===== config.mk =====
export PLATFORM = asap7
export DESIGN_NAME = mul_booth_csa_iter_flat
export DESIGN_NICKNAME = d
export VERILOG_FILES = /design/src/rtl/mul_booth_csa_iter_if.sv /design/src/rtl/mul_booth_csa_iter.sv /design/src/flat_wrapper.sv
export SDC_FILE = /design/constraint.sdc
export NUM_CORES = 1
export LEC_CHECK = 0
export BUFFER_PORTS_ARGS = -buffer_cell BUFx3_ASAP7_75t_R
export CAP_MARGIN = 20
export CORE_MARGIN = 1
export CORE_UTILIZATION = 45
export CORNER = TC
export DETAILED_ROUTE_END_ITERATION = 6
export MAX_ROUTING_LAYER = M5
export PLACE_DENSITY_LB_ADDON = 0.25
export SLEW_MARGIN = 10
export SYNTH_ARGS = -nofsm -noshare
export SYNTH_HDL_FRONTEND = slang
export SYNTH_SLANG_ARGS = --single-unit

===== constraint.sdc =====
# times in ps, capacitances in fF
create_clock -name clk -period 791 [get_ports clk]
set_input_delay 0 -clock clk [delete_from_list [all_inputs] [get_ports clk]]
set_output_delay 0 -clock clk [all_outputs]
set_load 2 [all_outputs]

===== src/rtl/mul_booth_csa_iter_if.sv =====
// Handshake and result bundle between Ex and the iterative Booth/CSA multiplier front end.
// Master is the Ex side; slave is the multiplier.
interface mul_booth_csa_iter_if #(
  parameter int DATA_WIDTH = 64
);
  logic                      MulStart;
  logic                      MulFlush;
  logic [1:0]                MulOp;
  logic [DATA_WIDTH-1:0]     MultiplicandIn;
  logic [DATA_WIDTH-1:0]     MultiplierIn;
  logic                      MulBusy;
  logic [1:0]                MulHoldFlag;
  logic                      PPValid;
  logic [2*DATA_WIDTH-1:0]   SumPP;
  logic [2*DATA_WIDTH-1:0]   CarryPP;

  modport master (
    output MulStart, MulFlush, MulOp, MultiplicandIn, MultiplierIn,
    input  MulBusy, MulHoldFlag, PPValid, SumPP, CarryPP
  );

  modport slave (
    input  MulStart, MulFlush, MulOp, MultiplicandIn, MultiplierIn,
    output MulBusy, MulHoldFlag, PPValid, SumPP, CarryPP
  );
endinterface


===== src/rtl/mul_booth_csa_iter.sv =====
// Iterative radix-4 Booth partial-product generator feeding a 3:2 carry-save accumulator.
// One Booth digit per cycle, then a fold step that adds the deferred +1 negation bits.
module mul_booth_csa_iter #(
  parameter int DATA_WIDTH = 64
) (
  input  logic               clk,
  input  logic               rst_n,
  mul_booth_csa_iter_if.slave bus
);
  localparam int PW = 2 * DATA_WIDTH;
  localparam int EW = DATA_WIDTH + 2;
  localparam int N  = EW / 2;
  localparam int CW = $clog2(N);
  localparam logic [CW-1:0] LAST = CW'(N - 1);

  typedef enum logic [1:0] {IDLE, ITER, FOLD, DONE} state_t;

  state_t          state_q, state_d;
  logic [EW-1:0]   mcand_q, mplier_q;
  logic [PW-1:0]   sum_q, carry_q, neg_q;
  logic [CW-1:0]   cnt_q;

  logic            start_ok, m_sign, y_sign;
  logic [CW:0]     shamt;
  logic [EW:0]     y_window;
  logic [2:0]      triple;
  logic            dig_zero, dig_neg, dig_two;
  logic [PW-1:0]   mext, x_mag, pp_iter, neg_set, pp, csa_sum, csa_carry;

  assign start_ok = bus.MulStart && !bus.MulFlush;
  assign m_sign   = (bus.MulOp != 2'b11) && bus.MultiplicandIn[DATA_WIDTH-1];
  assign y_sign   = !bus.MulOp[1] && bus.MultiplierIn[DATA_WIDTH-1];

  // Digit i looks at Yext[2i+1:2i-1]; the appended zero supplies Yext[-1].
  assign shamt    = {cnt_q, 1'b0};
  assign y_window = {mplier_q, 1'b0};
  assign triple   = y_window[shamt +: 3];

  always_comb begin
    dig_zero = 1'b0;
    dig_neg  = 1'b0;
    dig_two  = 1'b0;
    case (triple)
      3'b001, 3'b010: ;
      3'b011:         dig_two = 1'b1;
      3'b100:         begin dig_neg = 1'b1; dig_two = 1'b1; end
      3'b101, 3'b110: dig_neg = 1'b1;
      default:        dig_zero = 1'b1;
    endcase
  end

  // Negative digits use the one's complement here; the +1 is collected in neg_q.
  assign mext    = {{(PW-EW){mcand_q[EW-1]}}, mcand_q};
  assign x_mag   = dig_two ? (mext << 1) : mext;
  assign pp_iter = dig_zero ? '0 : ((dig_neg ? ~x_mag : x_mag) << shamt);
  assign neg_set = {{(PW-1){1'b0}}, (!dig_zero && dig_neg)} << shamt;

  assign pp        = (state_q == FOLD) ? neg_q : pp_iter;
  assign csa_sum   = sum_q ^ carry_q ^ pp;
  assign csa_carry = ((sum_q & carry_q) | (sum_q & pp) | (carry_q & pp)) << 1;

  always_ff @(posedge clk or negedge rst_n) begin
    if (!rst_n) state_q <= IDLE;
    else        state_q <= state_d;
  end

  always_comb begin
    state_d = state_q;
    case (state_q)
      IDLE: if (start_ok) state_d = ITER;
      ITER: begin
        if (bus.MulFlush)       state_d = IDLE;
        else if (cnt_q == LAST) state_d = FOLD;
      end
      FOLD:    state_d = bus.MulFlush ? IDLE : DONE;
      default: state_d = IDLE;
    endcase
  end

  always_ff @(posedge clk or negedge rst_n) begin
    if (!rst_n) begin
      mcand_q  <= '0;
      mplier_q <= '0;
      sum_q    <= '0;
      carry_q  <= '0;
      neg_q    <= '0;
      cnt_q    <= '0;
    end else begin
      case (state_q)
        IDLE: if (start_ok) begin
          mcand_q  <= {{2{m_sign}}, bus.MultiplicandIn};
          mplier_q <= {{2{y_sign}}, bus.MultiplierIn};
          sum_q    <= '0;
          carry_q  <= '0;
          neg_q    <= '0;
          cnt_q    <= '0;
        end
        ITER: if (!bus.MulFlush) begin
          sum_q   <= csa_sum;
          carry_q <= csa_carry;
          neg_q   <= neg_q | neg_set;
          cnt_q   <= cnt_q + 1'b1;
        end
        FOLD: if (!bus.MulFlush) begin
          sum_q   <= csa_sum;
          carry_q <= csa_carry;
        end
        default: ;
      endcase
    end
  end

  assign bus.MulBusy     = (state_q == ITER) || (state_q == FOLD);
  assign bus.PPValid     = (state_q == DONE);
  assign bus.MulHoldFlag = bus.MulBusy ? 2'b10 : (bus.PPValid ? 2'b01 : 2'b00);
  assign bus.SumPP       = sum_q;
  assign bus.CarryPP     = carry_q;
endmodule


===== src/flat_wrapper.sv =====
// flat-port wrapper written by rule: the top's interface ports become plain ports
module mul_booth_csa_iter_flat 
#(
  parameter int DATA_WIDTH = 64
)
  (clk, rst_n, bus_MulStart, bus_MulFlush, bus_MulOp, bus_MultiplicandIn, bus_MultiplierIn, bus_MulBusy, bus_MulHoldFlag, bus_PPValid, bus_SumPP, bus_CarryPP);
  mul_booth_csa_iter_if #(.DATA_WIDTH(DATA_WIDTH)) bus_i ();
  input  logic clk;
  input  logic rst_n;
  input wire logic [$bits(bus_i.MulStart)-1:0] bus_MulStart;
  input wire logic [$bits(bus_i.MulFlush)-1:0] bus_MulFlush;
  input wire logic [$bits(bus_i.MulOp)-1:0] bus_MulOp;
  input wire logic [$bits(bus_i.MultiplicandIn)-1:0] bus_MultiplicandIn;
  input wire logic [$bits(bus_i.MultiplierIn)-1:0] bus_MultiplierIn;
  output wire logic [$bits(bus_i.MulBusy)-1:0] bus_MulBusy;
  output wire logic [$bits(bus_i.MulHoldFlag)-1:0] bus_MulHoldFlag;
  output wire logic [$bits(bus_i.PPValid)-1:0] bus_PPValid;
  output wire logic [$bits(bus_i.SumPP)-1:0] bus_SumPP;
  output wire logic [$bits(bus_i.CarryPP)-1:0] bus_CarryPP;
  assign bus_i.MulStart = bus_MulStart;
  assign bus_i.MulFlush = bus_MulFlush;
  assign bus_i.MulOp = bus_MulOp;
  assign bus_i.MultiplicandIn = bus_MultiplicandIn;
  assign bus_i.MultiplierIn = bus_MultiplierIn;
  assign bus_MulBusy = bus_i.MulBusy;
  assign bus_MulHoldFlag = bus_i.MulHoldFlag;
  assign bus_PPValid = bus_i.PPValid;
  assign bus_SumPP = bus_i.SumPP;
  assign bus_CarryPP = bus_i.CarryPP;
  mul_booth_csa_iter #(.DATA_WIDTH(DATA_WIDTH)) u_core (.clk(clk), .rst_n(rst_n), .bus(bus_i));
endmodule

# == Yosys cells after proc, flatten, opt, wreduce, memory -nomap -nowiden ==
# Cells that the tools add are included.
# word_totals
ff_bits,522
in_bits,134
out_inout_bits,260
elab_cells,76
# classes
n_addsub,1
eq_ne,15
n_shift,3
n_mux,23
bitwise_logic,9
reduce_logical,18
# ops
operator,n
two-way mux 128 bit,7
case mux 128 bit (2 select lines),3
AND 127 bit,3
XOR 128 bit,2
OR 127 bit,2
NOT 128 bit,1
OR 128 bit,1
left shift 1 x 7 -> 128 bit,1
left shift 128 x 7 -> 128 bit,1
variable part select 67 x 8 -> 3 bit,1
two-way mux 65 bit,1
two-way mux 6 bit,2
case mux 6 bit (2 select lines),1
two-way mux 2 bit,5
equality test 3 bit (second input constant),3
adder 6 x 1 -> 6 bit (second input constant),1
equality test 3 x 2 -> 1 bit (second input constant),2
equality test 6 bit (second input constant),1
!= test 2 bit (second input constant),3
case mux 2 bit (3 select lines),1
AND reduction 3 bit,2
OR reduction 6 bit,1
equality test 2 bit (second input constant),2
logical AND 1 bit,4
12 further kinds,18

# == Depth between registers and ports, before layout ==
# Gate-level depths: netlist (run 1).
# logic_depth
word_depth,15
ltp_mapped,21
depth_no_buf,15

# == Worst setup path before layout (run 1) ==
# OpenSTA, ideal clock, no wires.
# synth_timing
path_kind,reg-to-reg
startpoint,register u_core.cnt_q[1]
endpoint,register u_core.sum_q[89] (netlist: u_core.bus.SumPP[89])
setup_time_ps,24.3
t_arrival_ps,647.2
t_required_ps,766.7
setup_slack_ps,119.5
path_stages_with_launch,20
n_path_buf,5
synth_period_minus_slack_ps,671.5
cell_sequence,DFFASRHQNx1 > BUFx6f > BUFx12f > BUFx6f > OA211x2 > OA33x2 > AOI221x1 > NOR3x1 > BUFx6f > BUFx6f > OR5x1 > OA31x2 > OA211x2 > OR4x1 > AO22x2 > OR3x1 > OA211x2 > XNOR2x1 > OA211x2 > AOI21x1
# synth_via
elab_chain_cells,13
# synth_rtl
element,line_no,rtl
start: declaration,mul_booth_csa_iter.sv:21,logic [CW-1:0] cnt_q;
start signal: assignment,mul_booth_csa_iter.sv:102,cnt_q <= cnt_q + 1'b1;
variable part select 67 x 8 -> 3 bit,mul_booth_csa_iter.sv:37,assign triple = y_window[shamt +: 3];
equality test 3 x 2 -> 1 bit / equality test 3 bit (equally long branches),mul_booth_csa_iter.sv:43,case (triple)
OR reduction 2 bit (no line),-,
two-way mux 1 bit,mul_booth_csa_iter.sv:43,
two-way mux 65 bit,mul_booth_csa_iter.sv:54,assign x_mag = dig_two ? (mext << 1) : mext;
NOT 128 bit,mul_booth_csa_iter.sv:55,assign pp_iter = dig_zero ? '0 : ((dig_neg ? ~x_mag : x_mag) << shamt);
two-way mux 128 bit,mul_booth_csa_iter.sv:55,
left shift 128 x 7 -> 128 bit,mul_booth_csa_iter.sv:55,
two-way mux 128 bit *,mul_booth_csa_iter.sv:55,
two-way mux 128 bit *,mul_booth_csa_iter.sv:58,assign pp = (state_q == FOLD) ? neg_q : pp_iter;
XOR 128 bit *,mul_booth_csa_iter.sv:59,assign csa_sum = sum_q ^ carry_q ^ pp;
two-way mux 128 bit *,"mul_booth_csa_iter.sv:98, mul_booth_csa_iter.sv:104",
case mux 128 bit (2 select lines) *,mul_booth_csa_iter.sv:89,case (state_q)
end signal: assignment,mul_booth_csa_iter.sv:99,sum_q <= csa_sum;
end signal: assignment,mul_booth_csa_iter.sv:105,sum_q <= csa_sum;
end: declaration,mul_booth_csa_iter.sv:20,"logic [PW-1:0] sum_q, carry_q, neg_q;"
# Mark *: on every way between the ends. The rest lies on a longest branch, timed or not. The select of a mux whose other input is x is not followed.
# A chain may end at the register's enable or synchronous reset.

# == Worst setup path in the final report (run 1) ==
# layout_timing
startpoint,register u_core.cnt_q[1]
endpoint,register u_core.sum_q[92] (netlist: u_core.bus.SumPP[92])
# Same word-level chain as after synthesis.

==> results.yml, run 1 <==
run_status:
  status: "completed"
sta:
  fin_tns_setup_ps: 0
  fin_skew_ps: 15.3
  slew_headroom: 0.153
  fmax_mhz: 1260
  setup_viol: 0
  drv_slew: 0
  period_share: 1.00
  min_period_ps: 791
  hold_violations: 0
  worst_pin_slew_ps: 271
synth:
  syn_avg_cell_area_um2: 0.129
  async_reset_ff_frac: 1.00
  synth.distinct_cells: 54
  ys.flop_type: "DFFASRHQNx1"
  synth_area_leader_cell: "DFFASRHQNx1"
  yosysSeqAreaShare: 0.293
  ys_ff_latch: 457
  yosysWarnings: 1
  netlist_instances: 4606
  synth_top_area_frac: 0.293
  synthesis.area_um2: 592
  synth.area.top_cells: "DFFASRHQNx1 29%, OA211x2 6.2%, AO21x1 5.8%"
detailed_routing:
  viasPerCell: 8.99
  ant_nets: 0
  routed_wl_mm: 20.4
  vias: 56600
  drt-initial-drc-count: 2063
  routedWlPerCell_um: 3.24
  drt_pass1_iterations: 7
  drc_errors: 0
grt:
  grt_pass1_vias: 47100
  grt_pass1_wl_mm: 29.3
  grt_max_degree: 118
  grt.total_usage: 0.205
  grt_overflow: 0
floorplanning:
  std_cell_rows: 134
  core_area_um2: 1310
  die_h_um: 38.3
  ios: 394
  die-area_um2: 1460
  start_util: 0.452
  fp.dieW_um: 38.3
clocking:
  cts_buffers: 27
  clk_pin_slew_ps: 21
  cts_root_buffer: "BUFx8"
  clk_latency_ps: 111
  cts.path.max_buffers: 3
  htreeDepth: 1
  clkSinkCount: 457
  tritoncts: "built"
worst_setup_path:
  reg2reg_from: "u_core.cnt_q[1]"
  worst_path_max_delay_cell: "OR5x1"
  critPathMaxStageDelay_ps: 61
  crit_start: "u_core.cnt_q[1]"
  worstPathRequired_ps: 875
  worst_setup_path_start_kind: "flop"
  cpMostUsedCell: "BUFx6f"
  crit_arrival_ps: 875
  end_kind: "flop"
  cp.buffers_inverters: 4
  critPathKind: "reg2reg"
  path_cells: "BUFx6f > BUFx10 > NAND2x2 > OA211x2 > OA33x2 > AOI221x1 > NOR3x1 > BUFx6f > BUFx6f > OR5x1 > OA31x2 > OA211x2 > OR4x1 > AO22x1 > OR3x1 > AO32x1 > XNOR2x2 > AO21x1 > OA21x2"
  critical-path-top-delay-family: "compound AO/OA/AOI/OAI gates"
  critPathMaxFanout: 39
finish:
  syn2layout_area_growth_pct: 19.8
  layout-drive-gt1-share: 0.424
  fin_util: 0.541
  final_net_count: 6079
  antenna_cells: 0
placement:
  gp_congestion: 0.806
  dp_hpwl_mm: 14.2
  io_buffers: 392
pwr:
  leakagePower_nw: 572
  ir_drop_mv: 2.99
  pwr_density_cell_nw_per_um2: 7590
  total_power_mw: 5.38
flow_run:
  drv_cap: 0
worst_hold_path:
  hold_path.class: "in2async"
==> cell usage in the layout (no fill, tap or decap), drive strengths merged, types with 9 or more instances in the layout <==
cell type,Yosys,routed
DFFASRHQN,457,457
AND4,33,33
AO31,10,10
BUF,485,1380
AO32,51,51
OR4,198,198
OA22,34,34
NAND2,173,173
AO221,95,95
AOI211,16,16
AOI21,91,91
OR2,41,41
OA33,9,9
AO22,69,69
AND3,119,119
AO211,9,9
TIEHI,1,457
OR5,71,71
NOR2,131,131
AO21,394,394
XNOR2,112,112
OAI22,83,83
AOI221,12,12
AND2,216,216
AOI22,20,20
OR3,350,350
OA21,168,168
OA222,17,17
OA211,313,313
INV,373,378
OAI21,120,120
AND5,120,120
MAJ,122,122
OA31,74,74
==> repair_timing <==
item | in CTS | in global routing
hold endpoints to repair | 448 | 0
hold buffers | 800 | 0
setup buffers | 0 | 5
endpoints found under the setup margin | 0 | 79
==> registers in the layout, indices dropped and copies added (netlist names) <==
register	flops
u_core.bus.CarryPP	127
u_core.mcand_q	65
u_core.mplier_q	65
u_core.state_q	2
u_core.cnt_q	6
u_core.bus.SumPP	128
u_core.neg_q	64
==> worst min-delay path: stages <==
cell and delay (ps):
BUFx2 13, BUFx2 15, BUFx2 15, BUFx2 17
BUFx12 22, BUFx3 68
==> metal layers <==
metal / GRT usage / share of wire / vias up / wire length [µm]
M7: - / 0 / - / 0
M1: - / - / 19400 / -
M5: 0.0268 / 0.031 / 0 / 623
M2: 0.384 / 0.34 / 31000 / 7040
M4: 0.0384 / 0.14 / 576 / 2870
M6: - / 0 / 0 / 0
M3: 0.320 / 0.48 / 5599 / 9870
==> final timing paths <==
check	to	slack, ps	cells after the start
worst max-delay path	u_core.bus.SumPP[92]	0.2	19
worst min register to register	u_core.bus.CarryPP[94]	57	1
worst min-delay path	u_core.bus.SumPP[55]	9	6
max in group asynchronous	u_core.bus.CarryPP[1]	555	9
worst max register to register	u_core.bus.SumPP[92]	0.2	19
min in group clk	u_core.state_q[0]	12	7
==> cell type report <==
type	count	area (µm²)
sequential	457	173
clock inverter	7	1.47
timing repair inverter	1	0.0583
tap	336	9.80
timing repair buffer	1338	112
tie	458	20.0
fill	6998	602
clock buffer	42	10.7
multi-input combinational	3289	365
inverter	373	16.4
==> metrics by stage <==
step	std cells	area, µm²	hold WS, ps	setup WS, ps
after floorplan	5062	612	-21.2	119
after global placement	5441	636	13.7	21.7
after detailed placement	5441	636	14.2	16.2
after CTS	6290	707	0.0120	0.239
after global routing	6301	709	4.34	-1.94
final	6301	709	8.95	0.174
==> logic make-up after synthesis <==
logic type | share of synthesized area
buf+inv | 0.0905
other cells | 0.000148
fa+ha+maj | 0.0270
simple gates | 0.233
compound gates | 0.326
flops | 0.293
xor+xnor | 0.0306
==> synth_stat cells (10+ instances only) <==
cell type    number
AND2x2          216
AND3x1          119
AND4x1           32
AND5x1          120
AO21x1          394
AO221x1          95
AO22x1           66
AO31x2           10
AO32x1           51
AOI211x1         16
AOI21x1          91
AOI221x1         12
AOI22x1          20
BUFx2           437
BUFx3            25
DFFASRHQNx1     457
INVx1           371
MAJx2           122
NAND2x1         172
NOR2x1          129
OA211x2         313
OA21x2          168
OA222x2          17
OA22x2           34
OA31x2           74
OAI21x1         120
OAI22x1          83
OR2x2            40
OR3x1           350
OR4x1           198
OR5x1            71
XNOR2x1          12
XNOR2x2         100
==> report_power, final <==
part | internal (mW) | switching, mW | leakage, nW | total, mW
clock network | 0.291 | 0.266 | 17.7 | 0.557
logic | 1.75 | 2.09 | 483 | 3.83
registers | 0.772 | 0.215 | 71.2 | 0.988
total | 2.81 | 2.57 | 572 | 5.38
Note: power is estimated with default switching activity, not from simulation.
==> run 2, diff against run 1 <==
--- a/config.mk
+++ b/config.mk
@@ -13,7 +13,7 @@
 export DETAILED_ROUTE_END_ITERATION = 6
 export MAX_ROUTING_LAYER = M5
 export PLACE_DENSITY_LB_ADDON = 0.25
-export SLEW_MARGIN = 10
+export SLEW_MARGIN = 20
 export SYNTH_ARGS = -nofsm -noshare
 export SYNTH_HDL_FRONTEND = slang
 export SYNTH_SLANG_ARGS = --single-unit
==> constraint.sdc (replaced) <==
# times in ps, capacitances in fF
create_clock -name clk -period 791 [get_ports clk]
set_input_delay 158.2 -clock clk [delete_from_list [all_inputs] [get_ports clk]]
set_output_delay 158.2 -clock clk [all_outputs]
set_load 2 [all_outputs]
==> run 2 against run 1 <==
The flow now finishes with violations (setup timing). Worst setup slack worse by 35 ps. Flip-flop and latch count stayed put. Global-route usage is 0.98 points lower. Clock skew is 0.62 ps lower. Via count is 6.0% lower. Fmax is 4.3% lower. Routed wire length is 4.0% lower. Critical path depth stayed put. Worst hold slack better by 43 ps. First-iteration DRC count is 5.5% lower. Non-clock buffer count is 768 lower. Utilization is 4.1 points lower. Critical path type unchanged. Largest power group unchanged.
==> results.yml, run 2 (same netlist as run 1, synthesis figures left out) <==
run_status:
  violations: "setup timing"
  status: "finished, violations left"
placement:
  place_area_um2: 636
  gp_congestion: 0.730
  io_buffers: 392
  dp_hpwl_mm: 14.2
finish:
  final_common_cell: "BUFx3"
  final_net_count: 5312
  layout-drive-gt1-share: 0.342
  fillCellCount: 7019
  syn2layout_area_growth_pct: 10.7
  final_cell_mix: "495 x BUFx3, 457 x DFFASRHQNx1, 457 x TIEHIx1, 393 x AO21x1, 370 x INVx1"
  largest_reg_flops: 128
  antenna_cells: 0
  fin_util: 0.500
  stdcell_area_um2: 656
sta:
  period_share: 1.04
  setup_slack_ps: -35.2
  drv_slew: 0
  fin_skew_ps: 14.7
  fmax_mhz: 1210
  hold_violations: 0
  setup_viol: 134
  min_period_ps: 826
  slew_headroom: 0.0117
  worst_pin_slew_ps: 316
worst_setup_path:
  cp-endpoint: "u_core.bus.SumPP[88]"
  worstRegToRegCells: 19
  worst_path_max_delay_cell: "DFFASRHQNx1"
  crit_start: "u_core.cnt_q[1]"
  critPathMaxFanout: 122
  critical-path-top-delay-family: "compound AO/OA/AOI/OAI gates"
  cp.buffers_inverters: 4
  worst_setup_path_start_kind: "flop"
  critPathKind: "reg2reg"
  end_kind: "flop"
  worstPathRequired_ps: 877
  reg2reg_from: "u_core.cnt_q[1]"
  path_cells: "BUFx10 > BUFx12f > BUFx3 > NAND2x1 > OA211x2 > OA31x2 > NAND2x2 > BUFx24 > AO21x1 > AND5x1 > AO221x2 > OA211x2 > OR4x1 > AO22x2 > OR3x1 > AO32x1 > XNOR2x1 > OA211x2 > AOI21x1"
  crit_arrival_ps: 912
  cp.depth: 19
  cpMostUsedCell: "OA211x2"
  r2r-end: "u_core.bus.SumPP[88]"
  critPathMaxStageDelay_ps: 74
  rrSetupSlack_ps: -35
floorplanning:
  core_area_um2: 1310
  ios: 394
  fp.dieW_um: 38.3
  die-area_um2: 1460
  std_cell_rows: 134
  start_util: 0.452
  die_h_um: 38.3
grt:
  grt_pass1_vias: 42900
  grt_overflow: 0
  grt.total_usage: 0.196
  grt_pass1_wl_mm: 27.7
  grt_max_degree: 123
detailed_routing:
  viasPerCell: 9.62
  vias: 53200
  routed_wl_mm: 19.6
  routedWlPerCell_um: 3.54
  wl_m4_mm: 2.82
  m3_length_mm: 9.33
  drt_pass1_iterations: 6
  drt-initial-drc-count: 1950
  ant_nets: 0
  drc_errors: 0
  wl_m2_mm: 6.83
clocking:
  htreeDepth: 1
  tritoncts: "built"
  clk_pin_slew_ps: 18
  cts_buffers: 29
  clkSinkCount: 457
  clk_latency_ps: 115
  cts_root_buffer: "BUFx8"
  cts.path.max_buffers: 3
pwr:
  ir_drop_mv: 3.54
  p_clk_frac: 0.107
  total_power_mw: 5.31
  intPower_mw: 2.76
  seqPwrFrac: 0.186
  leakagePower_nw: 520
  pwr-share-comb: 0.707
  pwr_density_cell_nw_per_um2: 8100
  swShare: 0.481
  power.switching_mw: 2.55
worst_hold_path:
  hold_path.class: "in2async"
flow_run:
  drv_cap: 0
-- run 2: cell count changes in the layout (fill, tap and decap cells not counted), moves of 8 or more --
cell	before	now
AO22x2	5	13
BUFx3	475	495
AO22x1	64	56
BUFx2	802	4
BUFx6f	38	48
-- run 2: worst min path at each step --
stage          cells past startpoint  slack (ps)                endpoint                    from
3_3_place_gp                       1          57  u_core.bus.CarryPP[94]  u_core.bus.CarryPP[94]
2_1_floorplan                      1          55   u_core.bus.CarryPP[1]   u_core.bus.CarryPP[1]
4_1_cts                            1          39     u_core.mplier_q[37]                   rst_n
5_1_grt                            1          47     u_core.mplier_q[36]                   rst_n
6_report                           1          52     u_core.mplier_q[36]                   rst_n
3_5_place_dp                       1          57   u_core.bus.CarryPP[1]   u_core.bus.CarryPP[1]
-- run 2: per-layer routing --
metal | vias to the layer above | GRT usage | share of wire
M6 | 0 | - | 0
M5 | 0 | 0.0268 | 0.032
M1 | 17900 | - | -
M2 | 29600 | 0.372 | 0.35
M3 | 5284 | 0.298 | 0.48
M4 | 495 | 0.0370 | 0.14
M7 | - | - | 0
-- run 2: area by class of cell --
class | count | area (µm²) | share of cell area
multi-input combinational | 3289 | 366 | 0.558
sequential | 457 | 173 | 0.264
timing repair buffer | 570 | 57.2 | 0.0873
tie | 458 | 20.0 | 0.0306
inverter | 373 | 16.6 | 0.0254
clock buffer | 38 | 10.1 | 0.0154
tap | 336 | 9.80 | 0.0149
clock inverter | 15 | 2.77 | 0.00423
-- run 2: what timing repair did --
action	CTS	global route
setup buffers	0	26
hold buffers	0	0
resized for setup	0	27
endpoints found under the setup margin	0	172
-- run 2: power groups by stage --
stage / Sequential (mW) / Clock [mW] / Combinational [mW]
6_report: 0.989 / 0.568 / 3.75
2_1_floorplan: 0.959 / 0 / 2.89
4_1_cts: 0.985 / 0.568 / 3.63
3_5_place_dp: 0.998 / 0 / 3.63
5_1_grt: 1.00 / 0.589 / 3.84
3_3_place_gp: 0.994 / 0 / 3.60
-- run 2: stage by stage --
stage | hold slack, ps | std cells | setup TNS [ps] | setup WS, ps
floorplan | 55.1 | 5062 | 0 | 119
global route | 47.3 | 5536 | -0.0601 | -0.0601
detailed placement | 57.3 | 5445 | 0 | 24.0
finish | 52.1 | 5536 | -2024 | -35.2
global placement | 57.0 | 5445 | 0 | 28.1
CTS | 38.6 | 5498 | 0 | 17.9
-- run 2: worst register-to-register path, stage by stage (launching register included) --
cell and delay, ps:
DFFASRHQNx1 74, BUFx10 38, BUFx12f 26, BUFx3 21
NAND2x1 13, OA211x2 29, OA31x2 33, NAND2x2 16
BUFx24 33, AO21x1 159, AND5x1 25, AO221x2 41
OA211x2 38, OR4x1 53, AO22x2 40, OR3x1 37
AO32x1 45, XNOR2x1 31, OA211x2 35, AOI21x1 14
==> run 3, diff against run 2 <==
--- a/config.mk
+++ b/config.mk
@@ -13,6 +13,7 @@
 export DETAILED_ROUTE_END_ITERATION = 6
 export MAX_ROUTING_LAYER = M5
 export PLACE_DENSITY_LB_ADDON = 0.25
+export SETUP_SLACK_MARGIN = 5.0
 export SLEW_MARGIN = 20
 export SYNTH_ARGS = -nofsm -noshare
 export SYNTH_HDL_FRONTEND = slang
==> run 3 against run 2 <==
The run now ends clean. Sequential power is essentially flat. Routed wire length is essentially flat. Non-clock buffer count grew 3. Die area is the same. Power grew 0.17%. Worst hold slack lost 0.36 ps. Worst setup slack gained 38 ps. Clock skew grew 0.16 ps. Combinational power is essentially flat. Critical endpoint is now u_core.bus.SumPP[85]. Critical path type unchanged. Largest cell class unchanged. Register-to-register slack gained 38 ps.
==> results.yml, run 3 (same netlist as run 1, synthesis figures left out) <==
detailed_routing:
  routed_wl_mm: 19.6
  viasPerCell: 9.58
  drt_pass1_iterations: 6
  m3_length_mm: 9.33
  wl_m4_mm: 2.80
  drc_errors: 0
  wl_m2_mm: 6.83
  drt-initial-drc-count: 1924
  ant_nets: 0
  routedWlPerCell_um: 3.54
  vias: 53100
floorplanning:
  std_cell_rows: 134
  die_h_um: 38.3
  die-area_um2: 1460
  ios: 394
  fp.dieW_um: 38.3
  start_util: 0.452
  core_area_um2: 1310
pwr:
  leakagePower_nw: 523
  ir_drop_mv: 3.56
  pwr_density_cell_nw_per_um2: 8100
worst_setup_path:
  worst_setup_path_start_kind: "flop"
  path_cells: "BUFx10 > BUFx3 > NAND2x2 > BUFx3 > OR4x2 > OR2x2 > OA31x2 > BUFx6f > NAND2x2 > OA31x2 > OA211x2 > OR4x1 > OR2x2 > AND3x1 > OA222x2 > XNOR2x2 > OA211x2 > AOI21x1"
  worstPathRequired_ps: 877
  reg2reg_from: "u_core.cnt_q[1]"
  end_kind: "flop"
  crit_start: "u_core.cnt_q[1]"
  crit_arrival_ps: 874
  cp-endpoint: "u_core.bus.SumPP[85]"
  critPathKind: "reg2reg"
  rrSetupSlack_ps: 2
  critPathMaxFanout: 64
  worstRegToRegCells: 18
  r2r-end: "u_core.bus.SumPP[85]"
  worst_path_max_delay_cell: "DFFASRHQNx1"
  critPathMaxStageDelay_ps: 72
flow_run:
  drv_cap: 0
sta:
  fmax_mhz: 1270
  min_period_ps: 789
  hold_violations: 0
  slew_headroom: 0.184
  drv_slew: 0
  rsz0062_at_grt: "true"
  setup_viol: 0
  setup_slack_ps: 2.43
  worst_pin_slew_ps: 261
  fin_skew_ps: 14.9
  fin_tns_setup_ps: 0
  period_share: 0.997
  fin_hold_ws_ps: 51.8
grt:
  grt_max_degree: 123
  grt_pass1_wl_mm: 27.7
  grt_overflow: 0
  grt_pass1_vias: 42900
  grt.total_usage: 0.196
clocking:
  cts-hold-fix-buffers: 0
  clk_pin_slew_ps: 18
  clkSinkCount: 457
  cts_buffers: 29
  cts_root_buffer: "BUFx8"
  cts.path.max_buffers: 3
  htreeDepth: 1
  tritoncts: "built"
  clk_latency_ps: 115
run_status:
  status: "completed"
finish:
  final_common_cell: "BUFx3"
  finalNonFillerCells: 5539
  final_cell_mix: "496 x BUFx3, 457 x DFFASRHQNx1, 457 x TIEHIx1, 393 x AO21x1, 370 x INVx1"
  syn2layout_area_growth_pct: 10.9
  final_net_count: 5315
  layout-drive-gt1-share: 0.343
  largest_reg_flops: 128
  antenna_cells: 0
worst_hold_path:
  hold_path.class: "in2async"
placement:
  dp_cells: 5445
  dp_hpwl_mm: 14.2
  place_ws_ps: 24.0
  gp_congestion: 0.730
  io_buffers: 392
==> run 3: critical path: cells and delay by family (launching register included) <==
| family | cells | cell delay [ps] |
|---|---|---|
| buf+inv | 4 | 119 |
| xor+xnor | 1 | 42 |
| compound gates | 6 | 211 |
| simple gates | 7 | 259 |
| flops | 1 | 72 |
==> run 3: cell type report <==
class / instances / area [µm²]
Tie cell: 458 / 20.0
Tap cell: 336 / 9.80
Multi-Input combinational cell: 3289 / 366
Clock inverter: 15 / 2.77
Fill cell: 7017 / 654
Clock buffer: 38 / 10.1
Sequential cell: 457 / 173
Timing Repair Buffer: 573 / 58.3
Inverter: 373 / 16.6
==> run 3: worst min-delay path by stage <==
stage	end	slack, ps	depth (start not counted)
4_1_cts	u_core.mplier_q[37]	39	1
6_report	u_core.mplier_q[36]	52	1
3_5_place_dp	u_core.bus.CarryPP[1]	57	1
5_1_grt	u_core.mplier_q[36]	47	1
2_1_floorplan	u_core.bus.CarryPP[1]	55	1
3_3_place_gp	u_core.bus.CarryPP[94]	57	1
==> run 3: per-layer routing <==
metal	GRT usage	up-vias	part of all wire
M1	-	17900	-
M2	0.372	29400	0.35
M3	0.298	5250	0.48
M4	0.0370	478	0.14
M5	0.0268	0	0.032
M6	-	0	0
M7	-	-	0
==> run 3: per-stage QoR <==
step,utilization,power [mW],instance area (µm²)
global placement,0.485,4.60,636
global route,0.501,5.44,657
CTS,0.495,5.19,649
finish,0.501,5.32,657
floorplan,-,3.85,612
detailed placement,0.485,4.62,636
==> run 3: report_power, final <==
group | switching, mW | internal (mW) | total (mW)
Combinational | 2.05 | 1.71 | 3.76
Sequential | 0.216 | 0.772 | 0.989
Clock | 0.285 | 0.283 | 0.568
==> run 3: timing repair <==
item                                    in CTS  in global routing
endpoints found under the setup margin       0                190
setup buffers                                0                 27
gates resized for setup                      0                 35
